[config.mk]
export PLATFORM = asap7
export DESIGN_NAME = gemv_ctrl
export DESIGN_NICKNAME = d
export VERILOG_FILES = /design/src/rtl/gemv_pkg.sv /design/src/rtl/gemv_timeout.sv /design/src/rtl/gemv_ctrl.sv
export SDC_FILE = /design/constraint.sdc
export NUM_CORES = 1
export LEC_CHECK = 0
export ABC_AREA = 1
export BUFFER_PORTS_ARGS = -buffer_cell BUFx2_ASAP7_75t_R
export CAP_MARGIN = 40
export CORE_UTILIZATION = 50
export CORNER = TC
export CTS_CLUSTER_SIZE = 28
export DETAILED_ROUTE_END_ITERATION = 7
export PLACE_DENSITY = 0.83
export SLEW_MARGIN = 20
export SYNTH_ARGS = -nofsm -noshare
export SYNTH_HDL_FRONTEND = slang
export SYNTH_SLANG_ARGS = --single-unit
[constraint.sdc]
# times in ps, capacitances in fF
create_clock -name clk -period 340 [get_ports clk]
set_clock_uncertainty 10 [all_clocks]
set_input_delay 51 -clock clk [delete_from_list [all_inputs] [get_ports clk]]
set_output_delay 51 -clock clk [all_outputs]
set_load 0.5 [all_outputs]
[src/rtl/gemv_pkg.sv]
// Shared definitions for the GEMV row controller.
// Holds the controller state encoding, the default array geometry
// (N columns per row, M rows per job, DW element width) and a helper
// that sizes row-index ports so that a single-row job still gets a
// one-bit index.
package gemv_pkg;

    localparam int GEMV_N  = 786;
    localparam int GEMV_M  = 64;
    localparam int GEMV_DW = 16;

    typedef enum logic [2:0] {
        ST_IDLE = 3'd0,
        ST_LOAD = 3'd1,
        ST_GO   = 3'd2,
        ST_WAIT = 3'd3,
        ST_OUT  = 3'd4,
        ST_FIN  = 3'd5
    } state_t;

    // Width of a row index for a job of 'depth' rows (never below 1 bit).
    function automatic int idx_width(input int depth);
        return (depth > 1) ? $clog2(depth) : 1;
    endfunction

endpackage

[src/rtl/gemv_timeout.sv]
// PE watchdog counter.
// Ports:
//   clk, rst_n : clock, asynchronous active-low reset
//   clear      : restart the count from zero (new PE operation)
//   enable     : count this cycle (PE result outstanding)
//   limit      : number of enabled cycles allowed before expiry
//   expired    : high in the last allowed cycle while enabled, so the
//                owner reacts on the edge that completes 'limit' cycles
module gemv_timeout #(
    parameter int CW = 8
) (
    input  logic          clk,
    input  logic          rst_n,
    input  logic          clear,
    input  logic          enable,
    input  logic [CW-1:0] limit,
    output logic          expired
);

    logic [CW-1:0] count_r;

    // Cycle counter: zeroed on clear, advances while enabled, saturates at limit.
    always_ff @(posedge clk or negedge rst_n) begin
        if (!rst_n) begin
            count_r <= '0;
        end else if (clear) begin
            count_r <= '0;
        end else if (enable && (count_r != limit)) begin
            count_r <= count_r + 1'b1;
        end
    end

    assign expired = enable && (count_r >= (limit - 1'b1));

endmodule

[src/rtl/gemv_ctrl.sv]
// GEMV row-sequencing controller.
// Walks rows 0..M-1 of a job: requests a row buffer load, pulses the PE,
// waits for its dot product (guarded by a watchdog), and hands the result
// to a valid/ready consumer before moving on. Rows are strictly sequential.
// Ports:
//   clk, rst_n          : clock, asynchronous active-low reset
//   start, abort        : begin job (IDLE only) / cancel job (abort wins)
//   busy, done, err     : job in progress, completion pulse, sticky timeout
//   row_req/row_addr    : row load request and row index; row_ack completes it
//   pe_valid            : one-cycle PE start; pe_done/pe_y return the result
//   y_valid/y_ready     : result handshake carrying y_data and its row y_idx
// All outputs are registered.
module gemv_ctrl
    import gemv_pkg::*;
#(
    parameter int N  = GEMV_N,
    parameter int M  = GEMV_M,
    parameter int DW = GEMV_DW,
    parameter int TO = N + 8
) (
    input  logic                              clk,
    input  logic                              rst_n,
    input  logic                              start,
    input  logic                              abort,
    output logic                              busy,
    output logic                              done,
    output logic                              err,
    output logic                              row_req,
    output logic [idx_width(M)-1:0]           row_addr,
    input  logic                              row_ack,
    output logic                              pe_valid,
    input  logic                              pe_done,
    input  logic signed [2*DW-1:0]            pe_y,
    output logic                              y_valid,
    input  logic                              y_ready,
    output logic signed [2*DW-1:0]            y_data,
    output logic [idx_width(M)-1:0]           y_idx
);

    localparam int AW = idx_width(M);
    localparam int CW = $clog2(TO + 1);
    localparam logic [AW-1:0] LAST_ROW = AW'(M - 1);
    localparam logic [CW-1:0] TO_LIMIT = CW'(TO);

    state_t                 state_r;
    state_t                 state_s;
    logic [AW-1:0]          r_r;
    logic [AW-1:0]          r_s;
    logic                   err_s;
    logic signed [2*DW-1:0] y_data_s;
    logic [AW-1:0]          y_idx_s;
    logic                   to_clear_s;
    logic                   to_en_s;
    logic                   to_expired_s;

    // The watchdog restarts while the PE is launched and runs while its result is awaited.
    assign to_clear_s = (state_r == ST_GO);
    assign to_en_s    = (state_r == ST_WAIT);

    gemv_timeout #(
        .CW(CW)
    ) u_timeout (
        .clk     (clk),
        .rst_n   (rst_n),
        .clear   (to_clear_s),
        .enable  (to_en_s),
        .limit   (TO_LIMIT),
        .expired (to_expired_s)
    );

    // Next-state, row counter, sticky error and result capture.
    always_comb begin
        state_s  = state_r;
        r_s      = r_r;
        err_s    = err;
        y_data_s = y_data;
        y_idx_s  = y_idx;
        case (state_r)
            ST_IDLE: begin
                if (start && !abort) begin
                    state_s = ST_LOAD;
                    r_s     = '0;
                    err_s   = 1'b0;
                end else begin
                    state_s = ST_IDLE;
                end
            end
            ST_LOAD: begin
                if (abort) begin
                    state_s = ST_IDLE;
                end else if (row_ack) begin
                    state_s = ST_GO;
                end else begin
                    state_s = ST_LOAD;
                end
            end
            ST_GO: begin
                // pe_done is deliberately not looked at here: it still
                // reflects the previous row until the PE sees pe_valid.
                if (abort) begin
                    state_s = ST_IDLE;
                end else begin
                    state_s = ST_WAIT;
                end
            end
            ST_WAIT: begin
                if (abort) begin
                    state_s = ST_IDLE;
                end else if (pe_done) begin
                    state_s  = ST_OUT;
                    y_data_s = pe_y;
                    y_idx_s  = r_r;
                end else if (to_expired_s) begin
                    state_s = ST_IDLE;
                    err_s   = 1'b1;
                end else begin
                    state_s = ST_WAIT;
                end
            end
            ST_OUT: begin
                if (abort) begin
                    state_s = ST_IDLE;
                end else if (y_ready) begin
                    if (r_r == LAST_ROW) begin
                        state_s = ST_FIN;
                    end else begin
                        state_s = ST_LOAD;
                        r_s     = r_r + 1'b1;
                    end
                end else begin
                    state_s = ST_OUT;
                end
            end
            ST_FIN: begin
                state_s = ST_IDLE;
            end
            default: begin
                state_s = ST_IDLE;
            end
        endcase
    end

    // State and registered outputs; each strobe is decoded from the state being entered.
    always_ff @(posedge clk or negedge rst_n) begin
        if (!rst_n) begin
            state_r  <= ST_IDLE;
            r_r      <= '0;
            busy     <= 1'b0;
            done     <= 1'b0;
            err      <= 1'b0;
            row_req  <= 1'b0;
            row_addr <= '0;
            pe_valid <= 1'b0;
            y_valid  <= 1'b0;
            y_data   <= '0;
            y_idx    <= '0;
        end else begin
            state_r  <= state_s;
            r_r      <= r_s;
            busy     <= (state_s != ST_IDLE);
            done     <= (state_s == ST_FIN);
            err      <= err_s;
            row_req  <= (state_s == ST_LOAD);
            row_addr <= r_s;
            pe_valid <= (state_s == ST_GO);
            y_valid  <= (state_s == ST_OUT);
            y_data   <= y_data_s;
            y_idx    <= y_idx_s;
        end
    end

endmodule
==> results of run 1 <==
==> cells in the final DEF (no fill, tap or decap), types with 3 or more instances in the layout <==
| cell type | instances |
|---|---|
| BUFx2 | 131 |
| INVx1 | 72 |
| DFFASRHQNx1 | 63 |
| TIEHIx1 | 63 |
| NOR2x1 | 58 |
| AO21x1 | 36 |
| NAND2x1 | 23 |
| OAI21x1 | 19 |
| AND3x1 | 11 |
| AO21x2 | 11 |
| AND2x2 | 10 |
| AOI21x1 | 7 |
| INVx2 | 5 |
| NOR2x2 | 5 |
| NAND3x1 | 5 |
| BUFx3 | 5 |
| NOR3x1 | 4 |
| NAND2x2 | 3 |
| OA21x2 | 3 |
| BUFx10 | 3 |
==> flip-flops by register name (all words and copies together), names as in the netlist <==
signal and flops:
busy 1, done 1, err 1, pe_valid 1, r_r 6, row_req 1
state_r 3, u_timeout.count_r 10, y_data 32, y_idx 6, y_valid 1
==> logic make-up (layout without fill, tap and decap cells) <==
kind of cell,Yosys count,in the layout
AOI/OAI and AO/OA,77,77
DFF,63,63
and+or+nand+nor,126,126
other,1,63
buffers and inverters,89,221
xor gates and xnor gates,1,1
==> layout make-up <==
| class | count | area (um2) | area share (%) |
|---|---|---|---|
| flip-flops and latches | 63 | 23.9 | 37.5 |
| multi-input cells | 204 | 20.3 | 31.8 |
| repair buffers | 128 | 9.72 | 15.3 |
| inverters | 77 | 3.44 | 5.40 |
| tie cells | 63 | 2.76 | 4.32 |
| well taps | 72 | 2.10 | 3.29 |
| clock buffers | 13 | 1.34 | 2.10 |
| clock inverters | 3 | 0.262 | 0.412 |
==> power by group <==
group          internal, mW  total [mW]  switching [mW]
clock                0.0704       0.151          0.0809
combinational         0.152       0.266           0.114
sequential            0.282       0.332          0.0502
total                 0.505       0.750           0.245
==> tightest hold or removal path, delay by kind of cell <==
kind | cells | cell delay (ps)
AOI/OAI and AO/OA | 1 | 19
buffers and inverters | 2 | 32
==> metrics by stage <==
stage	util [%]	worst slack [ps]	cell area [um2]	std cells
after floorplan	-	69.7	52.1	419
after detailed placement	62.2	46.4	59.7	574
final	66.4	37.5	63.8	623
after global placement	61.9	53.3	59.4	573
after global routing	66.4	26.1	63.8	623
after CTS	66.4	39.6	63.8	623
==> layer usage <==
metal  GRT usage [%]  wire [um]  part of all wire (%)  vias up
M4              2.82        111                    12       56
M7                 0          0                     0        -
M3              17.0        453                    48      231
M1                 -          -                     -     1405
M5              3.10         48                   5.1        0
M2              18.9        325                    35     1869
M6                 0          0                     0        0
==> final timing paths <==
| check | startpoint | to | cells after the start |
|---|---|---|---|
| max | state_r[2] | y_data[5] | 6 |
| min | pe_y[0] | y_data[0] | 3 |
| max reg2reg | state_r[2] | y_data[5] | 6 |
| min reg2reg | err | err | 2 |
| max in group asynchronous | rst_n | y_data[6] | 4 |
| min in group asynchronous | rst_n | r_r[1] | 3 |
==> repair_timing <==
item,4_1_cts,5_1_grt
endpoints found under the setup margin,0,0
gates resized for setup,0,0
hold buffers,33,0
endpoints found under the hold margin,57,0
==> results.md, run 1 <==
- Drt drc: 0
- Post-CTS Setup Inserts: 0
- Critical path buffers and inverters: 1
- Xor/xnor share of the synthesized area: 0.325%
- Hold violation count in the final report: 0
- Crit-path cells: NAND2x2 > NOR2x2 > AND3x1 > BUFx3 > NOR2x1 > AO21x1
- Die width: 11.9 um
- CTS H-tree lvls: 3
- Core footprint: 96.1 um2
- Most common cell in the netlist: INVx1
- Adder-Cell Fraction of Synth Area: 0%
- CP Launch Type: flop
- Hold WS: 7.54 ps
- Maximum VDD drop: 4.07 mV
- Fin crit period: 303 ps
- Post-route setup TNS: 0 ps
- Unrepaired setup endpoints after global routing: no
- Detailed Routing Iterations Pass 1: 4
- Vias/cell: 5.72
- Ys Warns: 1
- Largest net degree at the start of global routing: 45
- Slowest-stage cell, CP: DFFASRHQNx1
- Vias in the first global route: 3463
- Initial DRC Count: 43
- Share of layout cells above drive strength 1: 33.4%
- Setup slack, reg-to-reg: 37 ps
- Main synth FF type: DFFASRHQNx1
- Least-Margin Pin Slew: 95.5 ps
- WL/cell: 1.51 um
- CTS buffer count: 9
- CTS tree: done
- Slowest stage delay, CP: 91 ps
- Slew HR: 70.2%
- Setup CP Type: flop to flop
- Synth cell types: 27
- HP Class: input pin to flop
- Root Buffer: BUFx2
- ANT cells: 0
- Synth Register Bits: 63
- Slew Limit Fails: 0
- Fin crit share: 89.0%
- Initial Util: 51.4%
- Port Buf Inserts: 88
- Mapped Avg Cell Area: 0.138 um2
- Post-synthesis simple-gate area fraction: 24.9%
- Die Y: 11.9 um
- Crit-path leading delay family: simple AND/OR/NAND/NOR gates
- GPL Wtd Cong: 0.545
- Post-synthesis cell count: 357
- Total power: 0.750 mW
- Routed WL: 939 um
- Fillers: 490
- Worst Path Max Fanout: 32
- Ports: 89
- Worst Path Arrival: 338 ps
- Power density cells: 11800 nW/um2
- Reg clk slew, reported paths: 35 ps
- Sequential element share of the synthesized area: 48.4%
- Leading area contributor after synthesis: DFFASRHQNx1
- Total gr overflow: 0
- Top cells by count, synth: INVx1, DFFASRHQNx1, NOR2x1
- Largest family of logic cells by synthesized area: simple AND/OR/NAND/NOR gates
- Area Growth Syn to Fin: 29.2%
- Row cnt: 36
- Max Cap Violations: 0
- Setup violators final: 0
- Clock buffer depth: 2
- Aggregate global-route resource usage: 8.50%
- Top-area cell type share of the netlist area: 48.4%
- DP HPWL: 703 um
- Compound-cell area share of the yosys netlist: 15.8%
- Global-route wire length before repair: 1.54 mm
- Fin nets: 585
- Via count: 3561
- Synth area leaders: DFFASRHQNx1, NOR2x1, AO21x1, INVx1, OAI21x1
- Clk Latency, worst-skew pair: 63 ps
- CP endpoint kind: flop
- Die area: 142 um2
- DRT antenna net count: 0
- Ys async rst share: 100%
- Status: finished clean
- Mapped Area: 49.3 um2
- WP data required: 375 ps
- Clock sinks: 63
- Fmax: 3310 MHz
- Leakage: 45.7 nW
Note: power is estimated with default switching activity, not from simulation.
==> run 2: changes to the inputs <==
- CORE_ASPECT_RATIO: not set -> 1.5
==> results.md, run 2 (same netlist as run 1, synthesis figures left out) <==
- Status: finished clean (unchanged)
- Largest net degree at the start of global routing: 77 (was 45)
- Crit-path cells: NAND2x2 > NOR2x2 > AND3x1 > BUFx10 > NOR2x1 > AO21x2 (was NAND2x2 > NOR2x2 > AND3x1 > BUFx3 > NOR2x1 > AO21x1)
- Unrepaired setup endpoints after global routing: no (unchanged)
- CP Launch Type: flop (unchanged)
- Power density cells: 11900 nW/um2 (was 11800 nW/um2)
- Vias/cell: 5.59 (was 5.72)
- CP endpoint kind: flop (unchanged)
- Worst Path Arrival: 342 ps (was 338 ps)
- Biggest register: y_data (unchanged)
- Pre-CTS WS: 48.0 ps (was 46.4 ps)
- Final std cell area, no fill: 64.3 um2 (was 63.8 um2)
- Slew Limit Fails: 0 (unchanged)
- Fin crit period: 308 ps (was 303 ps)
- Post-CTS Setup Inserts: 0 (unchanged)
- Die area: 143 um2 (was 142 um2)
- CTS buffer count: 9 (unchanged)
- Wire length on M4: 101 um (was 111 um)
- ANT cells: 0 (unchanged)
- Fin crit share: 90.5% (was 89.0%)
- Drt drc: 0 (unchanged)
- Post-route insts no fill: 637 (was 623)
- HP Class: input pin to async pin (was input pin to flop)
- Root Buffer: BUFx4 (was BUFx2)
- GPL Wtd Cong: 0.550 (was 0.545)
- Setup CP Type: flop to flop (unchanged)
- Die Y: 14.2 um (was 11.9 um)
- Clock sinks: 63 (unchanged)
- WL/cell: 1.50 um (was 1.51 um)
- Port Buf Inserts: 88 (unchanged)
- R2r startpoint: state_r[2] (unchanged)
- Initial DRC Count: 89 (was 43)
- Max Cap Violations: 0 (unchanged)
- Setup violators final: 0 (unchanged)
- M2 wire length: 295 um (was 325 um)
- Global-route wire length before repair: 1.57 mm (was 1.54 mm)
- Share of layout cells above drive strength 1: 33.2% (was 33.4%)
- Maximum VDD drop: 2.43 mV (was 4.07 mV)
- Fin nets: 584 (was 585)
- Clk Latency, worst-skew pair: 62 ps (was 63 ps)
- Initial Util: 51.6% (was 51.4%)
- Critical path buffers and inverters: 1 (unchanged)
- Ports: 89 (unchanged)
- Post-route setup TNS: 0 ps (unchanged)
- Routed WL: 957 um (was 939 um)
- Worst Path Max Fanout: 76 (was 32)
- CTS H-tree lvls: 3 (unchanged)
- Aggregate global-route resource usage: 8.59% (was 8.50%)
- Top flop regs: y_data (32), u_timeout.count_r (10) (unchanged)
- Leakage: 46.0 nW (was 45.7 nW)
- Most common cell after layout, fill and taps aside: BUFx2 (unchanged)
- DP HPWL: 723 um (was 703 um)
- Hold violation count in the final report: 0 (unchanged)
- Crit-path leading delay family: simple AND/OR/NAND/NOR gates (unchanged)
- Total gr overflow: 0 (unchanged)
- M3 WL post-DR: 519 um (was 453 um)
- Area Growth Syn to Fin: 30.3% (was 29.2%)
- Core footprint: 95.6 um2 (was 96.1 um2)
- Clock buffer depth: 2 (unchanged)
- Slowest-stage cell, CP: DFFASRHQNx1 (unchanged)
- Max FFs per register: 32 (unchanged)
- Commonest non-fill, non-tap cells in the layout: BUFx2, INVx1, DFFASRHQNx1, TIEHIx1, NOR2x1 (unchanged)
- Slowest stage delay, CP: 88 ps (was 91 ps)
- Row cnt: 44 (was 36)
- Least-Margin Pin Slew: 107 ps (was 95.5 ps)
- WP data required: 374 ps (was 375 ps)
- Final WS setup: 32.2 ps (was 37.5 ps)
- CTS tree: done (unchanged)
- DRT antenna net count: 0 (unchanged)
- Via count: 3559 (was 3561)
- Slew HR: 66.6% (was 70.2%)
- Placed Area: 60.2 um2 (was 59.7 um2)
- Critical path origin: state_r[2] (unchanged)
- Die width: 10.1 um (was 11.9 um)
- Fmax: 3250 MHz (was 3310 MHz)
- Dpl cells: 589 (was 574)
- Reg clk slew, reported paths: 22 ps (was 35 ps)
- Total power: 0.764 mW (was 0.750 mW)
- Detailed Routing Iterations Pass 1: 3 (was 4)
- Vias in the first global route: 3463 (unchanged)
==> run 2: changes by cell type in the layout (fill, tap and decap cells not counted), sizes merged <==
cell  delta
BUF      -1
INV      -1
==> run 2: stage by stage <==
| step | utilization, % | hold WS, ps |
|---|---|---|
| 6_report | 67.3 | 13.8 |
| 5_1_grt | 67.3 | 11.0 |
| 4_1_cts | 67.1 | 0.0792 |
| 3_5_place_dp | 63.0 | 61.7 |
| 3_3_place_gp | 62.6 | 62.5 |
| 2_1_floorplan | - | 19.8 |
==> run 2: area by class of cell <==
| type | instances | area [um2] |
|---|---|---|
| Fill cell | 474 | 31.3 |
| Sequential cell | 63 | 23.9 |
| Multi-Input combinational cell | 204 | 20.3 |
| Timing Repair Buffer | 127 | 9.70 |
| Inverter | 77 | 3.44 |
| Tie cell | 63 | 2.76 |
| Tap cell | 88 | 2.57 |
| Clock buffer | 13 | 1.57 |
| Clock inverter | 2 | 0.146 |
==> run 2: worst paths after layout <==
kind                                    to  slack (ps)  depth (start not counted)
worst max-delay path              y_idx[0]          32                          6
worst max register to register    y_idx[0]          32                          6
worst min register to register         err          62                          2
min in group clk                y_data[25]          14                          3
max in group asynchronous       state_r[0]         225                          4
worst min-delay path            y_data[25]          14                          3
==> run 2: power breakdown <==
group          total [mW]  leakage (nW)  switching [mW]  internal, mW
logic               0.267          32.7           0.114         0.152
registers           0.334          11.1          0.0505         0.283
clock network       0.164          2.15          0.0768        0.0869
total               0.764          46.0           0.242         0.523
==> run 2: worst register-to-register path, stage delays in order (launching register included) <==
cell and delay (ps):
DFFASRHQNx1 88, NAND2x2 36, NOR2x2 21, AND3x1 27, BUFx10 40, NOR2x1 46
AO21x2 22
==> run 2: repair_timing <==
item,4_1_cts,5_1_grt
hold buffers,31,2
endpoints found under the hold margin,31,3
endpoints found under the setup margin,0,0
resized for setup,0,0
==> run 2: metal layers <==
layer	share of wire, %	GRT usage (%)	vias up
M1	-	-	1402
M2	31	16.3	1899
M3	54	19.0	207
M4	11	2.78	51
M5	4.3	3.56	0
M6	0	0	0
M7	0	0	-
==> run 3: changes to the inputs <==
- CORE_UTILIZATION: 50 -> 55
- PLACE_DENSITY: 0.83 -> 0.89
- clock period: 340 -> 290 ps (I/O delays scaled with it)
==> results.md, run 3 (same netlist as run 1, synthesis figures left out) <==
- Post-route setup TNS: 0 ps (unchanged)
- Port Buf Inserts: 88 (unchanged)
- Total gr overflow: 0 (unchanged)
- Worst Reg-to-Reg Cells: 7 (was 6)
- Commonest non-fill, non-tap cells in the layout: BUFx2, INVx1, DFFASRHQNx1, TIEHIx1, NOR2x1 (unchanged)
- Setup CP Type: flop to flop (unchanged)
- DP HPWL: 750 um (was 723 um)
- Maximum VDD drop: 5.13 mV (was 2.43 mV)
- CTS H-tree lvls: 3 (unchanged)
- Ports: 89 (unchanged)
- Max FFs per register: 32 (unchanged)
- Unrepaired setup endpoints after global routing: no (unchanged)
- Hold WS: 3.37 ps (was 13.8 ps)
- Initial DRC Count: 80 (was 89)
- Post-route insts no fill: 647 (was 637)
- Max Cap Violations: 0 (unchanged)
- Worst Path Arrival: 311 ps (was 342 ps)
- Share of layout cells above drive strength 1: 35.0% (was 33.2%)
- DRT antenna net count: 0 (unchanged)
- Fin crit period: 276 ps (was 308 ps)
- Clock sinks: 63 (unchanged)
- Least-Margin Pin Slew: 128 ps (was 107 ps)
- Slew HR: 60.1% (was 66.6%)
- Reg clk slew, reported paths: 21 ps (was 22 ps)
- R2r startpoint: r_r[1] (was state_r[2])
- CTS tree: done (unchanged)
- ANT cells: 0 (unchanged)
- Reg-to-reg critical path endpoint: done (was y_idx[0])
- Area Growth Syn to Fin: 32.2% (was 30.3%)
- Hold violation count in the final report: 0 (unchanged)
- Pre-CTS WS: 3.56 ps (was 48.0 ps)
- CP endpoint kind: flop (unchanged)
- CP Launch Type: flop (unchanged)
- Setup violators final: 0 (unchanged)
- Core footprint: 87.0 um2 (was 95.6 um2)
- Drt drc: 0 (unchanged)
- Largest net degree at the start of global routing: 64 (was 77)
- Aggregate global-route resource usage: 10.5% (was 8.59%)
- GPL Wtd Cong: 0.551 (was 0.550)
- CTS buffer count: 9 (unchanged)
- Worst Path Max Fanout: 5 (was 76)
- Fin nets: 597 (was 584)
- Die width: 9.73 um (was 10.1 um)
- Root Buffer: BUFx4 (unchanged)
- Routed WL: 1.09 mm (was 957 um)
- Fmax: 3630 MHz (was 3250 MHz)
- Detailed Routing Iterations Pass 1: 3 (unchanged)
- Fin crit share: 95.1% (was 90.5%)
- WP data required: 325 ps (was 374 ps)
- Clock buffer depth: 2 (unchanged)
- Biggest register: y_data (unchanged)
- Slew Limit Fails: 0 (unchanged)
- Vias in the first global route: 3708 (was 3463)
- Fillers: 367 (was 474)
- Top flop regs: y_data (32), u_timeout.count_r (10) (unchanged)
- Global-route wire length before repair: 1.76 mm (was 1.57 mm)
- Vias/cell: 5.77 (was 5.59)
- Clk Latency, worst-skew pair: 61 ps (was 62 ps)
- Row cnt: 42 (was 44)
- Initial Util: 56.7% (was 51.6%)
- Die area: 132 um2 (was 143 um2)
- WL/cell: 1.68 um (was 1.50 um)
- Power density cells: 13900 nW/um2 (was 11900 nW/um2)
- Via count: 3736 (was 3559)
- Setup slack, reg-to-reg: 14 ps (was 32 ps)
- Dpl cells: 597 (was 589)
- Die Y: 13.6 um (was 14.2 um)
- Status: finished clean (unchanged)
- Leakage: 48.3 nW (was 46.0 nW)
- Final WS setup: 14.3 ps (was 32.2 ps)
- Most common cell after layout, fill and taps aside: BUFx2 (unchanged)
- HP Class: input pin to async pin (unchanged)
## run 3: cell count changes in the layout (fill, tap and decap cells not counted)
cell / delta
INVx4: +2
BUFx8: -1
AND3x2: +1
AND3x1: -1
BUFx6f: +3
BUFx10: -1
BUFx16f: -1
BUFx3: +11
BUFx4f: +1
## run 3: how the worst max path moves through the flow
stage,startpoint,end,slack [ps]
after global placement,state_r[2],y_data[23],12
after CTS,state_r[1],y_data[2],4
after global routing,r_r[1],done,4
final,r_r[1],done,14
after detailed placement,state_r[2],y_data[2],4
after floorplan,state_r[2],y_idx[0],20
## run 3: through the flow
| step | util [%] | total power [mW] | instance area (um2) |
|---|---|---|---|
| 2_1_floorplan | - | 0.590 | 52.1 |
| 3_3_place_gp | 70.1 | 0.697 | 60.9 |
| 3_5_place_dp | 70.1 | 0.705 | 60.9 |
| 4_1_cts | 74.9 | 0.899 | 65.2 |
| 5_1_grt | 75.0 | 0.939 | 65.2 |
| 6_report | 75.0 | 0.908 | 65.2 |
## run 3: power breakdown
part	switching, mW	internal (mW)	total, mW	leakage (nW)
clock network	0.0971	0.0937	0.191	2.11
logic	0.142	0.181	0.323	35.2
registers	0.0621	0.332	0.394	11.1
## run 3: critical path, cell delays in order, from the launching register on
cell and delay [ps]:
DFFASRHQNx1 77, NOR2x2 25, AND3x1 42, NAND2x1 24
OAI21x1 18, AOI21x1 24, INVx2 17, AND2x4 21
## run 3: what timing repair did
| action | in CTS | in global routing |
|---|---|---|
| setup endpoints to repair | 2 | 10 |
| gates resized for setup | 0 | 2 |
| endpoints found under the hold margin | 63 | 0 |
| hold buffers | 33 | 0 |
| setup buffers | 1 | 0 |
## run 3: routing by layer
metal	wire length (um)	GRT usage, %	share of wire, %	vias up
M1	-	-	-	1429
M2	350	20.9	32	1966
M3	585	23.9	54	287
M4	106	2.27	9.7	54
M5	45	3.72	4.1	0
M6	0	0	0	0
M7	0	0	0	-
## run 3: layout make-up
cell class | instances | area [um2] | share of cell area (%)
Sequential cell | 63 | 23.9 | 36.6
Multi-Input combinational cell | 204 | 20.3 | 31.1
Timing Repair Buffer | 140 | 10.7 | 16.4
Inverter | 77 | 3.44 | 5.28
Tie cell | 63 | 2.76 | 4.23
Tap cell | 84 | 2.45 | 3.76
Clock buffer | 12 | 1.40 | 2.15
Clock inverter | 4 | 0.321 | 0.492
